===== src/rtl/madd_approx_seq_if.sv =====
// Operand/result handshake bundle for the sequential approximate multiply-add.
interface madd_approx_seq_if #(
  parameter int W = 6
);
  logic           in_valid;
  logic           in_ready;
  logic [W-1:0]   a;
  logic [W-1:0]   b;
  logic [W-1:0]   c;
  logic           approx_en;
  logic           out_valid;
  logic           out_ready;
  logic [2*W-1:0] result;
  logic           busy;

  modport master (
    output in_valid, a, b, c, approx_en, out_ready,
    input  in_ready, out_valid, result, busy
  );

  modport slave (
    input  in_valid, a, b, c, approx_en, out_ready,
    output in_ready, out_valid, result, busy
  );
endinterface


===== src/rtl/madd_approx_seq.sv =====
// Radix-2 shift-add multiply-add (a*b + c) with optional column truncation.
//
// state  | meaning
// IDLE   | waiting for an operand set, in_ready high
// MUL    | one partial product per cycle, W cycles
// DONE   | result presented, waiting for out_ready
module madd_approx_seq #(
  parameter int W     = 6,
  parameter int TRUNC = 4
) (
  input logic              clk,
  input logic              rst_n,
  madd_approx_seq_if.slave bus
);

  if (W < 2 || W > 16) begin : g_bad_w
    $error("madd_approx_seq: W must be in 2..16");
  end
  if (TRUNC < 0 || TRUNC > 2*W-1) begin : g_bad_trunc
    $error("madd_approx_seq: TRUNC must be in 0..2W-1");
  end

  localparam int CW = $clog2(W);
  localparam logic [63:0]    LOW_MASK64 = (64'd1 << TRUNC) - 64'd1;
  localparam logic [2*W-1:0] LOW_MASK   = LOW_MASK64[2*W-1:0];

  typedef enum logic [1:0] {S_IDLE, S_MUL, S_DONE} state_t;

  state_t         state, state_nxt;
  logic [W-1:0]   a_q, b_q;
  logic           approx_q;
  logic [2*W-1:0] acc, acc_nxt, res_q, pp;
  logic [CW-1:0]  cnt;
  logic [W-1:0]   a_m;
  logic           accept, last_step;

  assign accept    = (state == S_IDLE) && bus.in_valid;
  assign last_step = (cnt == CW'(W-1));

  // State register.
  always_ff @(posedge clk or negedge rst_n) begin
    if (!rst_n) state <= S_IDLE;
    else        state <= state_nxt;
  end

  // Next-state logic.
  always_comb begin
    state_nxt = state;
    case (state)
      S_IDLE: if (bus.in_valid)  state_nxt = S_MUL;
      S_MUL:  if (last_step)     state_nxt = S_DONE;
      S_DONE: if (bus.out_ready) state_nxt = S_IDLE;
      default:                   state_nxt = S_IDLE;
    endcase
  end

  // Handshake outputs decoded from state.
  always_comb begin
    bus.in_ready  = (state == S_IDLE);
    bus.out_valid = (state == S_DONE);
    bus.busy      = (state == S_MUL) || (state == S_DONE);
  end

  // Current partial product; approximate mode drops bits landing below column TRUNC.
  always_comb begin
    a_m = a_q;
    if (approx_q) begin
      for (int j = 0; j < W; j++) begin
        if (int'(cnt) + j < TRUNC) a_m[j] = 1'b0;
      end
    end
    pp      = {{W{1'b0}}, a_m} << cnt;
    acc_nxt = b_q[cnt] ? acc + pp : acc;
  end

  // Operand latch, accumulator and result register.
  always_ff @(posedge clk or negedge rst_n) begin
    if (!rst_n) begin
      a_q      <= '0;
      b_q      <= '0;
      approx_q <= 1'b0;
      acc      <= '0;
      cnt      <= '0;
      res_q    <= '0;
    end else begin
      if (accept) begin
        a_q      <= bus.a;
        b_q      <= bus.b;
        approx_q <= bus.approx_en;
        acc      <= {{W{1'b0}}, bus.c};
        cnt      <= '0;
      end else if (state == S_MUL) begin
        acc <= acc_nxt;
        cnt <= last_step ? '0 : cnt + 1'b1;
        if (last_step) res_q <= approx_q ? (acc_nxt & ~LOW_MASK) : acc_nxt;
      end
    end
  end

  assign bus.result = res_q;

endmodule


===== src/flat_wrapper.sv =====
// flat-port wrapper written by rule: the top's interface ports become plain ports
module madd_approx_seq_flat 
#(
  parameter int W     = 6,
  parameter int TRUNC = 4
)
  (clk, rst_n, bus_in_valid, bus_a, bus_b, bus_c, bus_approx_en, bus_out_ready, bus_in_ready, bus_out_valid, bus_result, bus_busy);
  madd_approx_seq_if #(.W(W)) bus_i ();
  input logic clk;
  input logic rst_n;
  input wire logic [$bits(bus_i.in_valid)-1:0] bus_in_valid;
  input wire logic [$bits(bus_i.a)-1:0] bus_a;
  input wire logic [$bits(bus_i.b)-1:0] bus_b;
  input wire logic [$bits(bus_i.c)-1:0] bus_c;
  input wire logic [$bits(bus_i.approx_en)-1:0] bus_approx_en;
  input wire logic [$bits(bus_i.out_ready)-1:0] bus_out_ready;
  output wire logic [$bits(bus_i.in_ready)-1:0] bus_in_ready;
  output wire logic [$bits(bus_i.out_valid)-1:0] bus_out_valid;
  output wire logic [$bits(bus_i.result)-1:0] bus_result;
  output wire logic [$bits(bus_i.busy)-1:0] bus_busy;
  assign bus_i.in_valid = bus_in_valid;
  assign bus_i.a = bus_a;
  assign bus_i.b = bus_b;
  assign bus_i.c = bus_c;
  assign bus_i.approx_en = bus_approx_en;
  assign bus_i.out_ready = bus_out_ready;
  assign bus_in_ready = bus_i.in_ready;
  assign bus_out_valid = bus_i.out_valid;
  assign bus_result = bus_i.result;
  assign bus_busy = bus_i.busy;
  madd_approx_seq #(.W(W), .TRUNC(TRUNC)) u_core (.clk(clk), .rst_n(rst_n), .bus(bus_i));
endmodule

===== config.mk =====
export PLATFORM = asap7
export DESIGN_NAME = madd_approx_seq_flat
export DESIGN_NICKNAME = d
export VERILOG_FILES = /design/src/rtl/madd_approx_seq_if.sv /design/src/rtl/madd_approx_seq.sv /design/src/flat_wrapper.sv
export SDC_FILE = /design/constraint.sdc
export NUM_CORES = 1
export LEC_CHECK = 0
export ABC_AREA = 0
export BUFFER_PORTS_ARGS = -buffer_cell BUFx4_ASAP7_75t_R
export CAP_MARGIN = 20
export CORE_MARGIN = 1
export CORE_UTILIZATION = 50
export CORNER = TC
export CTS_BUF_LIST = BUFx8_ASAP7_75t_R
export CTS_CLUSTER_SIZE = 30
export DETAILED_ROUTE_END_ITERATION = 6
export PLACE_DENSITY = 0.75
export SETUP_SLACK_MARGIN = 10.0
export SLEW_MARGIN = 30
export SYNTH_ARGS = -nofsm -noshare
export SYNTH_HDL_FRONTEND = slang
export SYNTH_SLANG_ARGS = --single-unit

===== constraint.sdc =====
# times in ps, capacitances in fF
create_clock -name clk -period 1040 [get_ports clk]
set_input_delay 52 -clock clk [delete_from_list [all_inputs] [get_ports clk]]
set_output_delay 52 -clock clk [all_outputs]
set_load 0.5 [all_outputs]

### After elaboration in Yosys (flattened, before gate mapping)

Index checks and enable logic that the tools add are counted.

* add/sub/neg operators: 7
* multipliers: 0
* divide/modulo/power cells: 0
* $lt $le $gt $ge: 7
* eq/ne operators: 6
* shift-type cells: 1
* muxes and demuxes: 20
* bitwise operators: 1
* reductions and logical operators: 6

Operators by type and width (count)
* $lt 32x4->1 const B: 5
* $mux 12: 3
* $add 12x12->12: 1
* $shl 6x3->12: 1
* $mux 3: 3
* $add 3x2->4 const B: 2
* $add 3x3->4 const B: 2
* $mux 1: 7
* $mux 2: 3
* $mux 6: 1
* $pmux 2 s3: 1
* $reduce_and 3->1: 2
* $add 3x1->4 const B: 1
* $lt 3x4->1 const B: 1
* $mux 4: 1
* $ne 2x2->1 const B: 2
* $add 3x1->3 const B: 1
* $bmux 1 s3: 1
* $eq 3x3->1 const B: 1
* $lt 3x3->1 const B: 1
* $eq 2x1->1 const B: 1
* $eq 2x2->1 const B: 1
* $logic_not 2->1: 1
* $ne 2x1->1 const B: 1
* 4 further kinds: 4

* bits in registers: 42
* bits in latches: 0
* bits in writable memories: 0
* bits in read-only memories: 0
* input bits: 23
* output and inout port bits: 15
* logic and storage cells: 55
* memories: 0

### Longest topological paths before layout

Gate-level depths: netlist of run 1.

* depth after elaboration: 9
* depth in mapped cells: 12
* gate-level depth less buffers: 11

### Worst setup path before layout of run 1

Ideal clock, no wire load.

* path kind: flip-flop to flip-flop
* from: reg u_core.cnt[0]
* to: reg u_core.acc[10]
* setup time: 21.4 ps
* data arrival time: 435.1 ps
* data required time: 1018.6 ps
* path slack: 583.5 ps
* stages on the path, launching flop included: 13
* buffers on the path: 2
* clock period less this slack: 456.5 ps
* path through: DFFASRHQNx1 > BUFx12f > BUFx2 > OA21x2 > AND4x1 > FAx1 > MAJx2 > OA211x2 > NOR2x1 > AO221x1 > AO21x1 > AND5x1 > AO221x1

* word-level cells in the longest chain between the ends: 9
* elaborated cells on any way between the ends: 25
* those cells by class: add/sub (6); order compare (6); shift (1); mux (12)

RTL lines
* from (decl): RTL line madd_approx_seq.sv:33 `logic [CW-1:0] cnt;`
* from (signal assigned): RTL line madd_approx_seq.sv:94 `cnt <= last_step ? '0 : cnt + 1'b1;`
* $add 3x1->4, or another cell as far along: RTL line madd_approx_seq.sv:69 `if (int'(cnt) + j < TRUNC) a_m[j] = 1'b0;`
* $lt 32x4->1: RTL line madd_approx_seq.sv:69
* $mux 1: RTL line madd_approx_seq.sv:69
* $mux 6: RTL line madd_approx_seq.sv:67 `if (approx_q) begin`
* $shl 6x3->12: RTL line madd_approx_seq.sv:72 `pp = {{W{1'b0}}, a_m} << cnt;`
* $add 12x12->12: RTL line madd_approx_seq.sv:73 `acc_nxt = b_q[cnt] ? acc + pp : acc;`
* $mux 12 (*): RTL line madd_approx_seq.sv:73
* $mux 12 (*): RTL line madd_approx_seq.sv:92 `end else if (state == S_MUL) begin`
* $mux 12 (*): RTL line madd_approx_seq.sv:86 `if (accept) begin`
* to (signal assigned): RTL line madd_approx_seq.sv:90 `acc <= {{W{1'b0}}, bus.c};`
* to (signal assigned): RTL line madd_approx_seq.sv:93 `acc <= acc_nxt;`
* to (decl): RTL line madd_approx_seq.sv:32 `logic [2*W-1:0] acc, acc_nxt, res_q, pp;`

Mark *: on every way between the ends. The rest lies on a longest branch, timed or not. The select of a mux whose other input is x is not followed.
A chain may end at the register's enable or synchronous reset.

### Worst setup path in the final report of run 1

Ends and elaborated chain as after synthesis.

==> summary.txt, run 1 <==
# H-tree levels: 2
power per cell area: 7980 nW/µm²
Worst Path Required: 1073 ps
Lkg Pwr: 0.0391 µW
diode count: 0
Yosys top cell area share: 32.7%
FFs w/ async S/R, synth: 100%
Adder-Cell Fraction of Synth Area: 2.31%
Worst Hold Path EP: u_core.state[1]
largest net degree at the start of global routing: 43
Simple-Gate Fraction of Synth Area: 23.0%
first-pass iteration count of the detailed router: 4
Initial Utilization: 50.9%
CTS Buffer Depth: 2
grt total ovfl: 0
Max Freq: 1790 MHz
synth cell count leaders: 42 x DFFASRHQNx1, 32 x AO21x1, 32 x INVx1
RSZ-0062 raised after global routing: false
Final period util: 53.7%
global-route wire length before repair: 1540 µm
Final Hold Fails: 0
routed via count: 3,553
CTS tree: done
post-DP HPWL: 692 µm
Area contributors post-synth: DFFASRHQNx1 33%, AO21x1 5.8%, NOR2x1 4.3%, XNOR2x2 4.3%, AND2x2 4.1%
post-route minimum period: 558 ps
status: finished, final reports clean
M3 routed WL: 491 µm
DRT iter0 DRCs: 147
setup ws final: 482 ps
Sink Count: 42
Seq cells post-synth: 42
Post-synth top flop: DFFASRHQNx1
share of cells above drive strength 1: 34.2%
largest family of logic cells by synthesized area: compound AO/OA/AOI/OAI gates
Multi-input gate area: 29.1 µm²
CTS Buf Count: 5
reg2reg setup slack: 482 ps
total core area: 95.5 µm²
post-synthesis compound-gate area fraction: 28.6%
DP Worst Slack: 486 ps
gpl congestion: 0.553
Die Footprint: 141 µm²
setup skew after layout: 2.99 ps
R2R Path End: u_core.acc[10]
Post-Route WL: 930 µm
drt wl/cell: 1.88 µm
Clk pin slew, worst setup/hold paths: 17 ps
M2 wire length: 340 µm
Clock Latency Late Sink: 49 ps
setup TNS: 0 ps
Worst setup EP type: flop
Post-CTS Setup Inserts: 0
routed vias/inst: 7.16
Hold Path Origin: bus_out_ready
Setup CP Type: reg2reg
reg2reg path depth: 11
Critical Path Start Type: flop
final slew viol count: 0
worst hold margin: 17.7 ps
final setup violating endpoints: 0
Top Ports: 38
Unique masters post-synth: 42
DR WL M4: 70 µm
Yosys warnings: 1
Slew @ Worst Pin: 212 ps
placed cells: 488
count leader, synth: DFFASRHQNx1
DRC viols: 0
Filler Cells Inserted: 525
PortBufs: 37
Hold-fix buffers, CTS: 0
crit path max fanout: 28
xor and xnor area share after synthesis: 6.00%
nets: 447
post-synthesis sequential area ratio: 32.7%
Worst Hold Depth: 2
Post-Synthesis Cells: 356
chip height: 11.9 µm
Reg-to-Reg Start: u_core.cnt[0]
WP data arrival: 592 ps
die width: 11.9 µm
antenna-violating nets left: 0
Avg Synthesized Cell Area: 0.137 µm²
VDD IR max: 2060 µV
vias in the first global route: 3,353
Hold Crit Class: in2reg
synthesized cell area: 48.6 µm²
Finished Layout Cells: 496
post-CTS sizing: 0
CTS root buffer: BUFx8
Reg area: 15.9 µm²
Tot GR Track Use: 8.42%
# Max-Cap Violations: 0
max_slew headroom: 33.7%
cell taking the most area after synthesis: DFFASRHQNx1
row count: 36
Layout area overhead: 14.5%
flip-flops by register name, indices dropped and copies added, names as in the netlist:
signal             flops
u_core.cnt             3
u_core.b_q             6
u_core.acc            12
u_core.a_q             6
u_core.bus.result     12
u_core.approx_q        1
u_core.state           2
per-stage QoR:
step / area, µm² / util (%) / power [µW]
after global placement: 54.5 / 57.0 / 403
after detailed placement: 54.5 / 57.0 / 406
final: 55.7 / 58.3 / 444
after global routing: 55.7 / 58.3 / 462
after CTS: 55.7 / 58.3 / 444
after floorplan: 50.4 / - / 376
critical path: stages (launching register included):
cell         delay [ps]
DFFASRHQNx1         139
NAND2x1              59
OA21x2               36
AND4x1               39
FAx1                 33
MAJx2                40
OA211x2              39
NOR2x1               21
AO221x1              43
AO21x1               27
AND5x1               41
AO221x1              21
per-layer routing:
metal / up-vias / global-route usage (%) / part of all wire (%)
M2: 1986 / 18.5 / 37
M5: 0 / 1.87 / 2.9
M7: - / 0 / 0
M1: 1341 / - / -
M3: 193 / 18.4 / 53
M4: 33 / 2.06 / 7.5
M6: 0 / 0 / 0
layout by cell type, fill, tap and decap left out, drive strengths merged, types with 5 or more instances in the layout:
cell,synthesis,final
AND2,25,25
AND3,18,18
AND4,9,9
AO21,32,32
AO211,6,6
AO221,8,8
AOI21,11,11
BUF,19,44
DFFASRHQN,42,42
INV,35,37
MAJ,7,7
NAND2,16,16
NOR2,24,24
OA21,13,13
OA211,13,13
OAI21,11,11
OR2,10,10
OR3,7,7
OR4,5,5
TIEHI,1,42
XNOR2,15,15
cell families after synthesis:
| kind of cell | after synthesis |
|---|---|
| xor gates and xnor gates | 18 |
| adders and majority gates | 8 |
| and+or+nand+nor | 120 |
| buffers and inverters | 54 |
| DFF | 42 |
| AOI/OAI and AO/OA | 113 |
| other | 1 |
final cells by class:
cell class / count / area share, %
Inverter: 35 / 2.91
Tie cell: 42 / 3.30
Timing Repair Buffer: 38 / 6.94
Multi-Input combinational cell: 259 / 52.3
Clock buffer: 6 / 1.89
Clock inverter: 2 / 0.262
Tap cell: 72 / 3.77
Sequential cell: 42 / 28.6
report_power, final:
group | internal [µW] | total, µW | switching, µW
registers | 78.0 | 113 | 34.9
logic | 152 | 294 | 142
clock network | 20.3 | 37.3 | 17.0
worst max-delay path by stage:
stage                      to           from
4_1_cts        u_core.acc[10]  u_core.cnt[0]
5_1_grt        u_core.acc[10]  u_core.cnt[0]
2_1_floorplan  u_core.acc[10]  u_core.cnt[0]
6_report       u_core.acc[10]  u_core.cnt[0]
3_5_place_dp   u_core.acc[10]  u_core.cnt[0]
3_3_place_gp   u_core.acc[10]  u_core.cnt[0]
No activity file was read; power rests on OpenSTA's default activity.
==> run 2: changes to the inputs <==
--- a/config.mk
+++ b/config.mk
@@ -5,7 +5,7 @@
 export SDC_FILE = /design/constraint.sdc
 export NUM_CORES = 1
 export LEC_CHECK = 0
-export ABC_AREA = 0
+export ABC_AREA = 1
 export BUFFER_PORTS_ARGS = -buffer_cell BUFx4_ASAP7_75t_R
 export CAP_MARGIN = 20
 export CORE_MARGIN = 1
@@ -14,7 +14,7 @@
 export CTS_BUF_LIST = BUFx8_ASAP7_75t_R
 export CTS_CLUSTER_SIZE = 30
 export DETAILED_ROUTE_END_ITERATION = 6
-export PLACE_DENSITY = 0.75
+export PLACE_DENSITY = 0.78
 export SETUP_SLACK_MARGIN = 10.0
 export SLEW_MARGIN = 30
 export SYNTH_ARGS = -nofsm -noshare
==> constraint.sdc (replaced) <==
# times in ps, capacitances in fF
create_clock -name clk -period 490 [get_ports clk]
set_input_delay 24.5 -clock clk [delete_from_list [all_inputs] [get_ports clk]]
set_output_delay 24.5 -clock clk [all_outputs]
set_load 0.5 [all_outputs]
==> summary.txt, run 2 <==
status: finished, final reports clean
# H-tree levels: 2
post-DP HPWL: 707 µm
Reg area: 15.9 µm²
Most common cell on crit path: OAI21x1
clock power share: 7.6%
max_slew headroom: 47.7%
nets: 484
final slew viol count: 0
Post-Route WL: 869 µm
register share of total power: 20.3%
post-CTS sizing: 0
worst hold margin: 2.73 ps
worst path cell trace: NAND2x1, OAI21x1, OAI21x1, AND3x1, FAx1, INVx1, NAND3x1, OAI21x1, AOI21x1, XOR2x2, OA21x2, OAI22x1
# Max-Cap Violations: 0
DRC viols: 0
row count: 36
Initial Utilization: 51.5%
VDD IR max: 5240 µV
Yosys top cell area share: 32.2%
Max Freq: 2270 MHz
Post-synth top flop: DFFASRHQNx1
CTS tree: done
Area contributors post-synth: DFFASRHQNx1 32%, AOI21x1 7.8%, NOR2x1 7.4%, OAI21x1 7.3%, NAND2x1 5.7%
grt total ovfl: 0
Final Hold Fails: 0
synth cell count leaders: 56 x INVx1, 42 x DFFASRHQNx1, 42 x NOR2x1
Sink Count: 42
Hold Path Origin: bus_a[0]
Final period util: 89.9%
Worst Hold Depth: 2
Top Ports: 38
Worst setup EP type: flop
WP data arrival: 466 ps
CP Buf/Inv Count: 1
Avg Synthesized Cell Area: 0.129 µm²
FFs w/ async S/R, synth: 100%
Hold Crit Class: in2reg
count leader, synth: INVx1
routed vias/inst: 6.40
setup skew after layout: 2.84 ps
share of cells above drive strength 1: 25.8%
chip height: 11.9 µm
gpl congestion: 0.599
Switch Pwr: 488 µW
Worst Hold Path EP: u_core.a_q[0]
vias in the first global route: 3,316
Power Internal: 510 µW
reg2reg path depth: 12
Slew @ Worst Pin: 167 ps
RSZ-0062 raised after global routing: false
Die Footprint: 143 µm²
Filler Cells Inserted: 561
most frequent cells in the layout: 57 x INVx1, 42 x NOR2x1, 42 x DFFASRHQNx1, 42 x TIEHIx1, 37 x BUFx4
setup TNS: 0 ps
R2R Path End: u_core.acc[6]
cell taking the most area after synthesis: DFFASRHQNx1
PortBufs: 37
Yosys warnings: 1
Crit path largest cell delay: 93 ps
DP Worst Slack: 55.2 ps
crit path max fanout: 7
Layout area overhead: 15.3%
post-route minimum period: 441 ps
Clock Latency Late Sink: 49 ps
setup ws final: 49.4 ps
Unique masters post-synth: 38
CTS Buffer Depth: 2
global-route wire length before repair: 1470 µm
Post-Synthesis Cells: 383
CTS root buffer: BUFx8
Setup CP Type: reg2reg
Sw Share: 48.9%
Comb pwr share: 72.1%
DRT iter0 DRCs: 116
Clk pin slew, worst setup/hold paths: 17 ps
synthesized cell area: 49.4 µm²
Worst Path Required: 515 ps
post-synthesis sequential area ratio: 32.2%
Reg-to-Reg Start: u_core.cnt[2]
Seq cells post-synth: 42
drt wl/cell: 1.63 µm
total core area: 96.1 µm²
largest net degree at the start of global routing: 43
first-pass iteration count of the detailed router: 6
final setup violating endpoints: 0
Lkg Pwr: 0.0395 µW
Crit-path slowest cell: DFFASRHQNx1
Multi-input gate area: 28.7 µm²
CTS Buf Count: 5
diode count: 0
CP delay by family, top: compound AO/OA/AOI/OAI gates
antenna-violating nets left: 0
reg2reg setup slack: 49 ps
die width: 11.9 µm
Critical Path Start Type: flop
most common cell after layout, fill and taps aside: INVx1
Tot GR Track Use: 8.01%
routed via count: 3,410
power per cell area: 17,500 nW/µm²
-- run 2: changes by cell type in the layout (fill, tap and decap cells not counted), moves of 16 or more --
cell and delta:
AOI21x1 +22, NAND2x1 +16, INVx1 +25, OAI21x1 +20, NOR2x1 +18
-- run 2: cell type report --
class,instances,area share (%)
Clock buffer,6,1.84
Clock inverter,2,0.179
Inverter,63,5.09
Multi-Input combinational cell,262,50.4
Sequential cell,42,27.9
Tap cell,72,3.68
Tie cell,42,3.22
Timing Repair Buffer,44,7.67
-- run 2: kinds of logic after synthesis --
kind of cell | Yosys count | synth area share [%]
adders and majority gates | 2 | 0.678
buffers and inverters | 78 | 9.59
AOI/OAI and AO/OA | 119 | 27.0
and+or+nand+nor | 126 | 25.5
xor gates and xnor gates | 15 | 4.93
DFF | 42 | 32.2
other | 1 | 0.0885
-- run 2: layer usage --
metal,vias up,GRT usage [%],wire length (µm)
M7,-,0,0
M6,0,0,0
M5,0,2.17,29
M4,36,1.93,66
M3,153,17.5,457
M2,1881,17.3,315
M1,1340,-,-
-- run 2: worst max path at each step --
stage | cells past startpoint | slack, ps | endpoint | start
6_report | 12 | 49 | u_core.acc[6] | u_core.cnt[2]
5_1_grt | 13 | 35 | u_core.acc[8] | u_core.cnt[2]
4_1_cts | 12 | 54 | u_core.acc[11] | u_core.cnt[1]
3_5_place_dp | 13 | 55 | u_core.bus.result[8] | u_core.cnt[2]
3_3_place_gp | 13 | 57 | u_core.bus.result[8] | u_core.cnt[2]
2_1_floorplan | 14 | 100 | u_core.bus.result[8] | u_core.approx_q
-- run 2: stage by stage --
| stage | instances | utilization [%] | cell area (µm²) | power [µW] |
|---|---|---|---|---|
| 5_1_grt | 533 | 59.4 | 57.0 | 1040 |
| 2_1_floorplan | 424 | - | 51.2 | 853 |
| 3_3_place_gp | 524 | 58.1 | 55.8 | 916 |
| 6_report | 533 | 59.4 | 57.0 | 998 |
| 4_1_cts | 533 | 59.4 | 57.0 | 1000 |
| 3_5_place_dp | 524 | 58.1 | 55.8 | 925 |
-- run 2: repair_timing --
| item | 4_1_cts | 5_1_grt |
|---|---|---|
| setup buffers | 0 | 0 |
| hold buffers | 1 | 0 |
| endpoints found under the hold margin | 30 | 0 |
-- run 2: power groups by stage --
| stage | Combinational [µW] | Clock [µW] | Sequential (µW) |
|---|---|---|---|
| final | 720 | 76.0 | 202 |
| after global routing | 754 | 80.7 | 205 |
| after CTS | 722 | 77.3 | 203 |
| after detailed placement | 720 | 0 | 204 |
| after floorplan | 654 | 0 | 198 |
| after global placement | 712 | 0 | 205 |
==> run 3: changes to the inputs <==
--- a/config.mk
+++ b/config.mk
@@ -5,8 +5,7 @@
 export SDC_FILE = /design/constraint.sdc
 export NUM_CORES = 1
 export LEC_CHECK = 0
-export ABC_AREA = 1
-export BUFFER_PORTS_ARGS = -buffer_cell BUFx4_ASAP7_75t_R
+export BUFFER_PORTS_ARGS = -buffer_cell BUFx2_ASAP7_75t_R
 export CAP_MARGIN = 20
 export CORE_MARGIN = 1
 export CORE_UTILIZATION = 50
==> summary.txt, run 3 (synthesis gave the netlist of run 1 again) <==
status: finished, final reports clean
largest net degree at the start of global routing: 43
Tot GR Track Use: 8.67%
M4 GRT Util: 2.21%
share of cells above drive strength 1: 37.5%
Sink Count: 42
reg2reg path depth: 10
most frequent cells in the layout: 55 x BUFx2, 42 x DFFASRHQNx1, 42 x TIEHIx1, 33 x INVx1, 32 x AO21x1
max_slew headroom: 34.9%
WP data arrival: 499 ps
Lkg Pwr: 0.0392 µW
Max Freq: 2140 MHz
total core area: 95.5 µm²
diode count: 0
setup skew after layout: 2.95 ps
final slew viol count: 0
Finished Layout Cells: 520
Slew @ Worst Pin: 208 ps
Worst setup EP type: flop
CTS root buffer: BUFx8
Critical Path Start Type: flop
antenna-violating nets left: 0
drt wl/cell: 1.87 µm
Clock Latency Late Sink: 50 ps
first-pass iteration count of the detailed router: 3
crit path max fanout: 16
post-route minimum period: 468 ps
placed cells: 494
Most Used Layer, Global Route: M2
DRC viols: 0
RSZ-0062 raised after global routing: false
Initial Utilization: 50.9%
# H-tree levels: 2
reg2reg setup slack: 22 ps
setup TNS: 0 ps
nets: 471
routed via count: 3,610
most common cell after layout, fill and taps aside: BUFx2
Top Ports: 38
CTS Buf Count: 5
die width: 11.9 µm
Hold Crit Class: in2async
gpl congestion: 0.601
Reg area: 15.9 µm²
# Max-Cap Violations: 0
Filler Cells Inserted: 512
CTS Buffer Depth: 2
PortBufs: 37
Final Hold Fails: 0
Die Footprint: 141 µm²
M2 usage: 19.0%
row count: 36
GRT M3 Usage: 18.7%
chip height: 11.9 µm
Final period util: 95.4%
post-DP HPWL: 711 µm
global-route wire length before repair: 1560 µm
CTS tree: done
Post-CTS Setup Inserts: 0
grt total ovfl: 0
vias in the first global route: 3,361
Post-Route WL: 971 µm
Clk pin slew, worst setup/hold paths: 17 ps
DRT iter0 DRCs: 115
power per cell area: 16,800 nW/µm²
Multi-input gate area: 29.1 µm²
Crit-path slowest cell: DFFASRHQNx1
final setup violating endpoints: 0
worst path cell trace: INVx3, AO211x2, AND3x2, NOR3x1, OR5x1, OA21x2, OR4x1, NAND2x1, AND4x1, AO221x2
VDD IR max: 3960 µV
routed vias/inst: 6.94
Setup CP Type: reg2reg
Layout area overhead: 16.3%
Worst Path Required: 522 ps
Crit path largest cell delay: 96 ps
run 3: cell count changes in the layout (fill, tap and decap cells not counted), sizes merged, moves of 8 or more:
cell   before  now
INV        65   37
AOI21      33   11
NAND2      38   16
NOR2       46   24
OAI21      31   11
BUF        50   68
XNOR2       0   15
OA211       0   13
XOR2       15    3
AND4        0    9
OR2         2   10
run 3: final timing paths:
check	startpoint	end
max in group asynchronous	rst_n	u_core.a_q[2]
worst min-delay path	rst_n	u_core.a_q[4]
min in group clk	bus_c[4]	u_core.acc[4]
worst max register to register	u_core.cnt[1]	u_core.acc[11]
worst min register to register	u_core.bus.result[1]	u_core.bus.result[1]
worst max-delay path	u_core.cnt[1]	u_core.acc[11]
run 3: final cells by class:
cell class,count,share of cell area (%)
sequential,42,28.1
inverter,35,2.86
tap,72,3.71
tie,42,3.25
multi-input combinational,259,51.5
timing repair buffer,62,8.38
clock inverter,2,0.284
clock buffer,6,1.86
run 3: timing repair:
item                                   4_1_cts  5_1_grt
setup endpoints to repair                    0        1
endpoints found under the hold margin       14        2
hold buffers                                15        2
resized for setup                            0        0
run 3: metal layers:
metal	wire [µm]	up-vias
M7	0	-
M5	29	0
M2	353	2011
M3	507	181
M4	80	29
M6	0	0
M1	-	1389
run 3: worst max-delay path, delay by kind of cell, from the launching register on:
kind            cells  cell delay, ps
buf+inv             1              46
flops               1              96
simple gates        6             208
compound gates      3              96
run 3: power by group:
part	internal (µW)	switching (µW)	total, µW	leakage (µW)
sequential	165	54.7	220	0.00705
combinational	323	328	652	0.0306
clock	43.5	37.3	80.8	0.00161
total	532	420	953	0.0392
run 3: per-stage QoR:
step / worst slack (ps) / area [µm²] / total power (µW) / hold WS (ps) / util [%]
after floorplan: 33.5 / 50.4 / 798 / 3.34 / -
after global placement: 32.8 / 54.0 / 858 / 37.3 / 56.6
after detailed placement: 26.3 / 54.0 / 864 / 37.5 / 56.6
after CTS: 25.0 / 56.4 / 950 / 0.309 / 59.0
after global routing: 11.4 / 56.6 / 989 / 0.866 / 59.2
final: 22.4 / 56.6 / 953 / 0.388 / 59.2
